### src/rtl/hola_sweep_pkg.sv
// Shared types and sizes for the hola sweep self-test controller.
package hola_sweep_pkg;

  localparam int unsigned N_VEC = 16;
  localparam int unsigned VEC_W = 4;
  localparam int unsigned CNT_W = 5;

  typedef enum logic [1:0] {
    IDLE   = 2'd0,
    DRIVE  = 2'd1,
    SAMPLE = 2'd2,
    DONE   = 2'd3
  } state_e;

  typedef struct packed {
    logic             pass;
    logic [CNT_W-1:0] err_cnt;
    logic [VEC_W-1:0] first_fail;
  } sweep_res_t;

  // Error counter increment that sticks at N_VEC.
  function automatic logic [CNT_W-1:0] sat_inc(input logic [CNT_W-1:0] v);
    return (v >= CNT_W'(N_VEC)) ? v : v + CNT_W'(1);
  endfunction

endpackage

### src/rtl/hola_sweep_ctrl_if.sv
// Control, circuit and result signals between the sweep controller and its user.
interface hola_sweep_ctrl_if;
  import hola_sweep_pkg::*;

  logic             start;
  logic             abort;
  logic             dut_s;
  logic [VEC_W-1:0] dut_vec;
  logic             busy;
  logic             done;
  sweep_res_t       res;

  modport master (
    output start, abort, dut_s,
    input  dut_vec, busy, done, res
  );

  modport slave (
    input  start, abort, dut_s,
    output dut_vec, busy, done, res
  );

endinterface

### src/rtl/hola_settle_cnt.sv
// Settle timer: loads SETTLE-1, counts down to zero, flags zero combinationally.
module hola_settle_cnt #(
  parameter int unsigned SETTLE = 1
) (
  input  logic clk,
  input  logic rst_n,
  input  logic load_i,
  input  logic dec_i,
  output logic zero_c_o
);

  localparam int unsigned   CW       = $clog2(SETTLE + 1);
  localparam logic [CW-1:0] LOAD_VAL = CW'(SETTLE - 1);

  logic [CW-1:0] cnt_q, cnt_d;

  always_comb begin
    cnt_d = cnt_q;
    if (load_i) begin
      cnt_d = LOAD_VAL;
    end else if (dec_i && (cnt_q != '0)) begin
      cnt_d = cnt_q - CW'(1);
    end
  end

  always_ff @(posedge clk or negedge rst_n) begin
    if (!rst_n) cnt_q <= '0;
    else        cnt_q <= cnt_d;
  end

  assign zero_c_o = (cnt_q == '0);

endmodule

### src/rtl/hola_sweep_ctrl.sv
// Self-test sequencer sweeping all 16 {a,b,c,d} vectors and checking s1 against EXP_TT.
// HOLA_SWEEP_STOP_ON_FAIL_EN: end the sweep at the first mismatching vector.
module hola_sweep_ctrl
  import hola_sweep_pkg::*;
#(
  parameter int unsigned      SETTLE = 1,
  parameter logic [N_VEC-1:0] EXP_TT = 16'hA8A8
) (
  input  logic             clk,
  input  logic             rst_n,
  hola_sweep_ctrl_if.slave bus
);

  localparam logic [VEC_W-1:0] LAST_IDX = VEC_W'(N_VEC - 1);

  state_e           state_q, state_d;
  logic [VEC_W-1:0] idx_q, idx_d;
  logic [VEC_W-1:0] vec_q, vec_d;
  logic             busy_q, busy_d;
  logic             done_q, done_d;
  logic             pass_q, pass_d;
  logic [CNT_W-1:0] err_q, err_d;
  logic [VEC_W-1:0] ff_q, ff_d;
  logic             load_c, dec_c, settle_zero_c, mismatch_c;

  hola_settle_cnt #(.SETTLE(SETTLE)) u_settle (
    .clk      (clk),
    .rst_n    (rst_n),
    .load_i   (load_c),
    .dec_i    (dec_c),
    .zero_c_o (settle_zero_c)
  );

  assign mismatch_c = (bus.dut_s != EXP_TT[idx_q]);

  always_ff @(posedge clk or negedge rst_n) begin
    if (!rst_n) state_q <= IDLE;
    else        state_q <= state_d;
  end

  // Next state; abort overrides everything, including a same-cycle start.
  always_comb begin
    state_d = state_q;
    case (state_q)
      IDLE, DONE: if (bus.start) state_d = DRIVE;
      DRIVE:      if (settle_zero_c) state_d = SAMPLE;
      SAMPLE: begin
`ifdef HOLA_SWEEP_STOP_ON_FAIL_EN
        if ((idx_q == LAST_IDX) || mismatch_c) state_d = DONE;
`else
        if (idx_q == LAST_IDX) state_d = DONE;
`endif
        else state_d = DRIVE;
      end
      default: state_d = IDLE;
    endcase
    if (bus.abort) state_d = IDLE;
  end

  // Datapath and registered-output next values.
  always_comb begin
    idx_d  = idx_q;
    vec_d  = vec_q;
    busy_d = busy_q;
    done_d = done_q;
    err_d  = err_q;
    ff_d   = ff_q;
    load_c = 1'b0;
    dec_c  = 1'b0;
    case (state_q)
      IDLE, DONE: begin
        if (state_d == DRIVE) begin
          idx_d  = '0;
          vec_d  = '0;
          err_d  = '0;
          ff_d   = '0;
          done_d = 1'b0;
          busy_d = 1'b1;
          load_c = 1'b1;
        end
      end
      DRIVE: dec_c = ~settle_zero_c;
      SAMPLE: begin
        if (mismatch_c) begin
          err_d = sat_inc(err_q);
          if (err_q == '0) ff_d = idx_q;
        end
        if (state_d == DONE) begin
          done_d = 1'b1;
          busy_d = 1'b0;
        end else if (state_d == DRIVE) begin
          idx_d  = idx_q + VEC_W'(1);
          vec_d  = idx_q + VEC_W'(1);
          load_c = 1'b1;
        end
      end
      default: ;
    endcase
    // Abort keeps the partial results but parks the circuit inputs at zero.
    if (bus.abort) begin
      busy_d = 1'b0;
      done_d = 1'b0;
      vec_d  = '0;
      err_d  = err_q;
      ff_d   = ff_q;
      load_c = 1'b0;
      dec_c  = 1'b0;
    end
  end

  assign pass_d = done_d && (err_d == '0);

  always_ff @(posedge clk or negedge rst_n) begin
    if (!rst_n) begin
      idx_q  <= '0;
      vec_q  <= '0;
      busy_q <= 1'b0;
      done_q <= 1'b0;
      pass_q <= 1'b0;
      err_q  <= '0;
      ff_q   <= '0;
    end else begin
      idx_q  <= idx_d;
      vec_q  <= vec_d;
      busy_q <= busy_d;
      done_q <= done_d;
      pass_q <= pass_d;
      err_q  <= err_d;
      ff_q   <= ff_d;
    end
  end

  assign bus.dut_vec        = vec_q;
  assign bus.busy           = busy_q;
  assign bus.done           = done_q;
  assign bus.res.pass       = pass_q;
  assign bus.res.err_cnt    = err_q;
  assign bus.res.first_fail = ff_q;

endmodule
### src/flat_wrapper.sv
// flat-port wrapper written by rule: the top's interface ports become plain ports
module hola_sweep_ctrl_flat import hola_sweep_pkg::*;
#(
  parameter int unsigned      SETTLE = 1,
  parameter logic [N_VEC-1:0] EXP_TT = 16'hA8A8
)
  (clk, rst_n, bus_start, bus_abort, bus_dut_s, bus_dut_vec, bus_busy, bus_done, bus_res);
  hola_sweep_ctrl_if bus_i ();
  input  logic clk;
  input  logic rst_n;
  input wire logic [$bits(bus_i.start)-1:0] bus_start;
  input wire logic [$bits(bus_i.abort)-1:0] bus_abort;
  input wire logic [$bits(bus_i.dut_s)-1:0] bus_dut_s;
  output wire logic [$bits(bus_i.dut_vec)-1:0] bus_dut_vec;
  output wire logic [$bits(bus_i.busy)-1:0] bus_busy;
  output wire logic [$bits(bus_i.done)-1:0] bus_done;
  output wire logic [$bits(bus_i.res)-1:0] bus_res;
  assign bus_i.start = bus_start;
  assign bus_i.abort = bus_abort;
  assign bus_i.dut_s = bus_dut_s;
  assign bus_dut_vec = bus_i.dut_vec;
  assign bus_busy = bus_i.busy;
  assign bus_done = bus_i.done;
  assign bus_res = bus_i.res;
  hola_sweep_ctrl #(.SETTLE(SETTLE), .EXP_TT(EXP_TT)) u_core (.clk(clk), .rst_n(rst_n), .bus(bus_i));
endmodule
### config.mk
export PLATFORM = ihp-sg13g2
export DESIGN_NAME = hola_sweep_ctrl_flat
export DESIGN_NICKNAME = d
export VERILOG_FILES = /design/src/rtl/hola_sweep_pkg.sv /design/src/rtl/hola_sweep_ctrl_if.sv /design/src/rtl/hola_settle_cnt.sv /design/src/rtl/hola_sweep_ctrl.sv /design/src/flat_wrapper.sv
export SDC_FILE = /design/constraint.sdc
export NUM_CORES = 1
export LEC_CHECK = 0
export ABC_AREA = 1
export BUFFER_PORTS_ARGS = -buffer_cell sg13g2_buf_2
export CORE_AREA = 18 18 81 84
export CTS_CLUSTER_SIZE = 7
export DETAILED_ROUTE_END_ITERATION = 12
export DIE_AREA = 0 0 99 102
export PLACE_DENSITY = 0.79
export REMOVE_ABC_BUFFERS = 1
export SLEW_MARGIN = 0
export SYNTH_ARGS = -nofsm -noshare
export SYNTH_HDL_FRONTEND = slang
export SYNTH_SLANG_ARGS = --single-unit
### constraint.sdc
create_clock -name clk -period 2.2 [get_ports clk]
set_clock_uncertainty 0.05 [all_clocks]
set_input_delay 0.44 -clock clk [delete_from_list [all_inputs] [get_ports clk]]
set_output_delay 0.44 -clock clk [all_outputs]
set_load 0.05 [all_outputs]
==> results of run 1 <==
[per-layer routing]
layer	up-vias	wire, um
Metal1	525	-
Metal2	440	2090
Metal3	10	1490
Metal4	0	55
Metal5	-	0
[layout make-up]
cell class,instances,area share
sequential,23,0.473
multi-input combinational,91,0.346
timing repair buffer,23,0.0853
inverter,30,0.0746
clock buffer,5,0.0190
clock inverter,1,0.00228
[layout by cell type, fill, tap and decap left out, drive strengths merged]
master  instances
o21ai          12
nand2b          1
nor4            1
dfrbpq         23
nor2           17
nand3          13
or2             1
a21o            1
a21oi           7
a22oi           2
nor2b           5
buf            28
nand2          27
nor3            2
xnor2           2
inv            31
[cell families after synthesis]
group                     synth area share
buffers and inverters               0.0867
DFF                                  0.528
xor gates and xnor gates            0.0136
AOI/OAI and AO/OA                   0.0968
and+or+nand+nor                      0.275
[worst max-delay path by stage]
| stage | from | to | slack [ns] | cells past startpoint |
|---|---|---|---|---|
| 6_report | u_core.state_q[1] | u_core.ff_q[1] | 0.81 | 10 |
| 5_1_grt | u_core.state_q[1] | u_core.ff_q[2] | 0.67 | 10 |
| 4_1_cts | u_core.state_q[1] | u_core.pass_q | 0.81 | 10 |
| 3_5_place_dp | bus_start | u_core.ff_q[1] | 0.64 | 11 |
| 3_3_place_gp | bus_start | u_core.ff_q[0] | 0.69 | 11 |
| 2_1_floorplan | bus_start | u_core.ff_q[0] | 0.85 | 10 |
[where the power goes]
part           switching (uW)  internal (uW)
registers                27.1            619
logic                     115           50.7
clock network            89.3           46.9
[critical path, stage by stage, from the launching register on]
cell,delay [ns]
dfrbpq_1,0.27
inv_4,0.05
nand3_1,0.07
nand2_1,0.08
nor2_2,0.11
nand2_2,0.08
nand2_2,0.04
nand3_1,0.15
nor2_2,0.19
nand3_1,0.11
o21ai_1,0.06
[registers in the layout (all words and copies together) (netlist names)]
name                   cells
u_core.pass_q              1
u_core.u_settle.cnt_q      1
u_core.err_q               5
u_core.idx_q               4
u_core.state_q             2
u_core.bus.dut_vec         4
u_core.bus.done            1
u_core.bus.busy            1
u_core.ff_q                4
[stage by stage]
step	utilization	total power, uW	worst slack [ns]	instances	cell area, um^2
floorplan	-	770	0.847	144	2130
global placement	0.581	817	0.686	167	2330
detailed placement	0.581	822	0.638	167	2330
CTS	0.594	952	0.810	173	2380
global route	0.594	990	0.667	173	2380
finish	0.594	948	0.812	173	2380
==> impl_metrics.yaml, run 1 <==
sta:
  fmax_ghz: 0.720
  rsz0062_at_grt: "false"
  whs_ns: 0.227
  period_share: 0.631
  tightest_slew_ns: 0.238
  finalHoldViolations: 0
  min_period_ns: 1.39
  setup_tns_ns: 0
  setup_viol: 0
  drv_slew: 0
  drv_fanout: 0
  maxSlewHeadroom: 0.905
worst_hold_path:
  min-delay-start: "u_core.u_settle.cnt_q"
  whs_path_depth: 2
  hp-class: "flop to flop"
  min_to: "u_core.u_settle.cnt_q"
routing:
  dr.pass1.iters: 4
  ant_nets: 0
  avgViaCountPerCell: 5.64
  drc_errors: 0
  vias: 975
  wl_per_cell_um: 21.0
  drtIter0Drc: 73
  drt-total-wl_mm: 3.64
grt:
  grt_pass1_wl_mm: 6.06
  grt_max_degree: 9
  metal2_usage: 0.150
  grt_pass1_vias: 1020
  overflow: 0
  grt-busiest-layer: "Metal2"
  antenna_found_initial: 0
  grtUsageTotal: 0.0553
  grtUsagemetal4: 0
  grtUsagemetal3: 0.0784
clock_tree:
  cts-buffers-inserted: 5
  cts_sinks: 23
  cts-htree-levels: 2
  clkLatencyLatePin_ns: 0.21
  cts_setup_buffers: 0
  cts.clk_slew.worst_paths_ns: 0.07
  cts_tree: "done"
  hold_buffers: 0
  cts_root_buffer: "buf_2"
  clk_path_buf_depth: 2
  cts_resized: 0
floorplan:
  start_util: 0.533
  rows: 17
  nWellTaps: 0
  die_area_um2: 10100
  pin_count: 21
  dieHeight_um: 102
  die_x_um: 99
  coreArea_um2: 4010
critical_path:
  critPathLaunchType: "flop"
  regToRegStartpoint: "u_core.state_q[1]"
  crit_required_ns: 2.23
  critPathArrivalTime_ns: 1.41
  reg2reg_to: "u_core.ff_q[1]"
  cp_max_fo: 8
  critical_path_class: "flop to flop"
  ff2ff_path_depth: 10
  rrSetupSlack_ns: 0.81
  endpoint_kind: "flop"
layout:
  layout-drive-gt1-share: 0.254
  antenna-diode-count: 0
  area_delta_synth_final_pct: 11.6
  nets: 179
  final.fill_count: 230
  seqCellArea_um2: 1130
  multi_input_area_um2: 824
logic_synthesis:
  ys_warn_count: 1
  synth_top_cell_by_area: "dfrbpq_1"
  syn_avg_cell_area_um2: 14.7
  ys_seq_area_frac: 0.528
  synth_flop_cell: "dfrbpq_1"
  synth_common_cells: "inv_1, dfrbpq_1, nand2_1"
  synth_seq_cells: 23
  synth.distinct_cells: 22
  synth_area_leaders: "dfrbpq_1, nand2_1, inv_1, nand3_1, o21ai_1"
  synth_most_common_cell: "inv_1"
  synthCells: 145
  syn-cell-area_um2: 2140
  synth.top_cell.area_share: 0.528
run_status:
  status: "finished clean"
place:
  gp_congestion: 0.471
  io_buffers: 20
  dpl.hpwl_mm: 2.76
power:
  p_leak_uw: 0.110
  p_per_area_nw_per_um2: 398
  vdd.ir_drop.worst_v: 0.00417
flow_run:
  maxCapViolations: 0
Note: power is estimated with default switching activity, not from simulation.
==> run 2, diff against run 1 <==
--- a/config.mk
+++ b/config.mk
@@ -7,11 +7,10 @@
 export LEC_CHECK = 0
 export ABC_AREA = 1
 export BUFFER_PORTS_ARGS = -buffer_cell sg13g2_buf_2
-export CORE_AREA = 18 18 81 84
+export CORE_UTILIZATION = 55
 export CTS_CLUSTER_SIZE = 7
 export DETAILED_ROUTE_END_ITERATION = 12
-export DIE_AREA = 0 0 99 102
-export PLACE_DENSITY = 0.79
+export PLACE_DENSITY = 0.8
 export REMOVE_ABC_BUFFERS = 1
 export SLEW_MARGIN = 0
 export SYNTH_ARGS = -nofsm -noshare
==> constraint.sdc (replaced) <==
create_clock -name clk -period 1.4 [get_ports clk]
set_clock_uncertainty 0.05 [all_clocks]
set_input_delay 0.28 -clock clk [delete_from_list [all_inputs] [get_ports clk]]
set_output_delay 0.28 -clock clk [all_outputs]
set_load 0.05 [all_outputs]
==> run 2 against run 1 <==
Flip-flop and latch count unchanged; fmax rose by 8.6%; via count grew 3.2%; critical endpoint is now u_core.pass_q; first-iteration DRC count grew 45%; non-clock buffer count is 12 higher.
==> impl_metrics.yaml, run 2 (synthesis results as in run 1) <==
critical_path:
  path_cells: "nand2_2 > nand3_1 > nand2_2 > nor3_2 > nand3_1 > buf_1 > nand2_1 > nand2_1 > nor2_1 > nor2b_2 > nand2_1 > nor2_1"
  endpoint_kind: "flop"
  critPathLaunchType: "flop"
  cp_max_fo: 5
  crit_top_cell: "nand2_1"
  cp_slowest_cell: "dfrbpq_2"
  critPathMaxStageDelay_ns: 0.22
  critPathArrivalTime_ns: 1.32
  critical_path_class: "flop to flop"
  crit_required_ns: 1.45
clock_tree:
  hold_buffers: 0
  cts_tree: "done"
  cts.clk_slew.worst_paths_ns: 0.07
  cts_root_buffer: "buf_2"
  clk_path_buf_depth: 2
  cts_sinks: 23
  clkLatencyLatePin_ns: 0.20
  cts-htree-levels: 2
  cts-buffers-inserted: 5
power:
  comb_power_share: 0.189
  finalPower_uw: 1510
  p_int_uw: 1150
  vdd.ir_drop.worst_v: 0.00313
  p_leak_uw: 0.0888
  switching_power_uw: 362
  p_per_area_nw_per_um2: 605
  sw_frac_of_total: 0.239
  clkPwrFrac: 0.137
  p_seq_frac: 0.674
run_status:
  status: "finished clean"
layout:
  final_common_cell: "inv_1"
  layout_common_cells: "inv_1, buf_2, nand2_1"
  final.fill_count: 199
  layout-drive-gt1-share: 0.276
  antenna-diode-count: 0
  area_delta_synth_final_pct: 17.0
  largest_register_ffs: 5
  final_area_um2: 2500
  multi_input_area_um2: 827
  seqCellArea_um2: 1130
  nets: 191
  regMostFlops: "u_core.err_q"
floorplan:
  rows: 16
  die_x_um: 97.3
  start_util: 0.570
  dieHeight_um: 97.3
  nWellTaps: 0
  pin_count: 21
  coreArea_um2: 3740
  die_area_um2: 9470
routing:
  vias: 1006
  ant_nets: 0
  metal4WireLength_um: 79
  wl_per_cell_um: 19.5
  drc_errors: 0
  wl_metal3_mm: 1.44
  metal2Wirelength_mm: 2.09
  avgViaCountPerCell: 5.44
  drt-total-wl_mm: 3.61
  maxUsedRoutingLayer: "Metal4"
  dr.pass1.iters: 4
  drtIter0Drc: 106
grt:
  antenna_found_initial: 0
  overflow: 0
  grt_pass1_vias: 987
  grt_max_degree: 9
  grt_pass1_wl_mm: 5.82
  grtUsageTotal: 0.0570
place:
  io_buffers: 20
  dpl-instance-area_um2: 2360
  dpl.hpwl_mm: 2.76
  gp_congestion: 0.471
  place_ws_ns: -0.0158
sta:
  setup_tns_ns: 0
  period_share: 0.913
  tightest_slew_ns: 0.234
  finalHoldViolations: 0
  setup_viol: 0
  fmax_ghz: 0.782
  drv_fanout: 0
  min_period_ns: 1.28
  fin_ws_ns: 0.122
  maxSlewHeadroom: 0.907
  drv_slew: 0
worst_hold_path:
  hp-class: "input pin to flop"
flow_run:
  maxCapViolations: 0
## run 2: through the flow
step                      std cells  utilization  hold slack [ns]
after floorplan                 144            -            0.199
after global placement          171        0.630            0.214
after detailed placement        171        0.630            0.222
after CTS                       177        0.644            0.180
after global routing            185        0.667            0.161
final                           185        0.667            0.185
## run 2: final timing paths
path,startpoint,endpoint,slack [ns],depth (start not counted)
worst max-delay path,u_core.idx_q[0],u_core.pass_q,0.12,12
worst min-delay path,bus_abort,u_core.state_q[1],0.18,2
worst max register to register,u_core.idx_q[0],u_core.pass_q,0.12,12
worst min register to register,u_core.u_settle.cnt_q,u_core.u_settle.cnt_q,0.24,2
max in group asynchronous,rst_n,u_core.u_settle.cnt_q,0.74,2
min in group asynchronous,rst_n,u_core.bus.dut_vec[1],0.26,1
## run 2: cell type report
type / instances / share of cell area
clock inverters: 1 / 0.00218
repair buffers: 35 / 0.123
inverters: 30 / 0.0712
clock buffers: 5 / 0.0182
multi-input cells: 91 / 0.331
flip-flops and latches: 23 / 0.454
## run 2: routing by layer
| layer | vias up | global-route usage |
|---|---|---|
| Metal1 | 551 | - |
| Metal2 | 441 | 0.158 |
| Metal3 | 14 | 0.0804 |
| Metal4 | 0 | 0 |
| Metal5 | - | 0 |
## run 2: timing repair
action / in CTS / in global routing
setup endpoints to repair: 0 / 5
setup buffers: 0 / 8
resized for setup: 0 / 5
## run 2: critical path: cells and delay by family (launching register included)
| family | cells | cell delay (ns) |
|---|---|---|
| DFF | 1 | 0.22 |
| buffers and inverters | 1 | 0.11 |
| and+or+nand+nor | 11 | 0.81 |
## run 2: power by group through the flow
stage	clock network, uW	logic (uW)	registers, uW
after global placement	0	257	1030
after detailed placement	0	262	1030
final	207	286	1020
after floorplan	0	123	1090
after CTS	210	264	1020
after global routing	235	314	1020
==> run 3, diff against run 2 <==
--- a/config.mk
+++ b/config.mk
@@ -7,9 +7,11 @@
 export LEC_CHECK = 0
 export ABC_AREA = 1
 export BUFFER_PORTS_ARGS = -buffer_cell sg13g2_buf_2
+export CORE_MARGIN = 20
 export CORE_UTILIZATION = 55
 export CTS_CLUSTER_SIZE = 7
 export DETAILED_ROUTE_END_ITERATION = 12
+export GPL_ROUTABILITY_DRIVEN = 0
 export PLACE_DENSITY = 0.8
 export REMOVE_ABC_BUFFERS = 1
 export SLEW_MARGIN = 0
==> run 3 against run 2 <==
Sequential power about the same; utilization up 4.7 points; routed wire length up 2.2%; critical path type unchanged; highest routed layer unchanged.
==> impl_metrics.yaml, run 3 (synthesis results as in run 1) <==
layout:
  layout-drive-gt1-share: 0.263
  largest_register_ffs: 5
  area_delta_synth_final_pct: 17.4
  nets: 192
  layout_common_cells: "inv_1, buf_2, dfrbpq_1"
  regMostFlops: "u_core.err_q"
  final_area_um2: 2510
  antenna-diode-count: 0
  final_cells: 186
  utilization: 0.714
  final_common_cell: "inv_1"
sta:
  tightest_slew_ns: 0.237
  finalHoldViolations: 0
  fmax_ghz: 0.742
  setup_viol: 0
  drv_slew: 0
  maxSlewHeadroom: 0.906
  period_share: 0.962
  drv_fanout: 0
  min_period_ns: 1.35
grt:
  grt_pass1_vias: 1004
  antenna_found_initial: 0
  grtUsagemetal3: 0.0752
  grt_max_degree: 9
  grtUsageTotal: 0.0503
  grt_pass1_wl_mm: 5.93
  grtUsagemetal4: 0
  overflow: 0
  grt-busiest-layer: "Metal2"
  metal2_usage: 0.134
floorplan:
  pin_count: 21
  rows: 15
  die_x_um: 102
  dieHeight_um: 102
  coreArea_um2: 3510
  die_area_um2: 10500
  nWellTaps: 0
  start_util: 0.608
clock_tree:
  cts_sinks: 23
  clkLatencyLatePin_ns: 0.19
  clk_path_buf_depth: 2
  cts_tree: "done"
  cts-htree-levels: 2
  cts-buffers-inserted: 5
  cts.clk_slew.worst_paths_ns: 0.07
  cts_root_buffer: "buf_2"
  hold_buffers: 0
routing:
  avgViaCountPerCell: 5.51
  ant_nets: 0
  wl_per_cell_um: 19.8
  dr.pass1.iters: 4
  vias: 1024
  drtIter0Drc: 84
  drt-total-wl_mm: 3.69
  drc_errors: 0
critical_path:
  critPathArrivalTime_ns: 1.37
  critPathLaunchType: "flop"
  critical_path_class: "flop to flop"
  crit_required_ns: 1.42
  cp_max_fo: 5
  endpoint_kind: "flop"
  ff2ff_path_depth: 12
place:
  io_buffers: 20
  dpl-instance-area_um2: 2370
  placed_cells_incl_taps: 172
  dpl.hpwl_mm: 2.90
power:
  vdd.ir_drop.worst_v: 0.00369
  p_per_area_nw_per_um2: 599
  p_leak_uw: 0.0756
worst_hold_path:
  hp-class: "input pin to flop"
  whs_path_depth: 2
flow_run:
  maxCapViolations: 0
run_status:
  status: "finished clean"
==> run 3: cell count changes in the layout (fill, tap and decap cells not counted), sizes merged <==
| cell | before | now |
|---|---|---|
| buf | 40 | 41 |
==> run 3: per-layer routing <==
metal	wire, um	part of all wire
Metal4	168	0.046
Metal2	2010	0.54
Metal3	1510	0.41
Metal5	0	0
==> run 3: path summary, 6_finish.rpt <==
path                                    endpoint                  start  slack, ns
max reg2reg                        u_core.pass_q      u_core.state_q[1]       0.05
max                                u_core.pass_q      u_core.state_q[1]       0.05
min                            u_core.state_q[1]              bus_abort       0.19
max in group asynchronous        u_core.err_q[1]                  rst_n       0.74
min reg2reg                u_core.u_settle.cnt_q  u_core.u_settle.cnt_q       0.25
min in group asynchronous          u_core.pass_q                  rst_n       0.26
==> run 3: worst max-delay path, cell delays in order (launching register included) <==
cell and delay (ns):
dfrbpq_2 0.24, inv_4 0.04, nand3_1 0.05, nand2_1 0.07, nor2_2 0.11, nand2_2 0.08, nand2_2 0.04, nand3_1 0.14
buf_1 0.11, nand2_1 0.03, nor2b_1 0.14, nand2_1 0.08, nor2_2 0.05
==> run 3: layout make-up <==
| type | instances | area [um^2] |
|---|---|---|
| sequential | 23 | 1130 |
| fill | 173 | 1000 |
| multi-input combinational | 91 | 835 |
| timing repair buffer | 36 | 314 |
| inverter | 30 | 178 |
| clock buffer | 5 | 45.4 |
| clock inverter | 1 | 5.44 |
==> run 3: power breakdown <==
group          internal, uW  switching (uW)
Sequential              976            39.7
Clock                  73.5             124
Combinational           100             191
Total                  1150             354
==> run 3: stage by stage <==
stage	total power, uW	setup slack (ns)	TNS [ns]	hold slack, ns
2_1_floorplan	1210	0.207	0	0.199
3_3_place_gp	1290	0.0397	0	0.217
3_5_place_dp	1300	-0.0170	-0.0418	0.228
4_1_cts	1490	0.0105	0	0.181
5_1_grt	1570	-0.0379	-0.0835	0.167
6_report	1500	0.0531	0	0.185
==> run 3: timing repair <==
| action | CTS | global route |
|---|---|---|
| endpoints found under the setup margin | 0 | 5 |
| resized for setup | 0 | 4 |
| setup buffers | 0 | 8 |
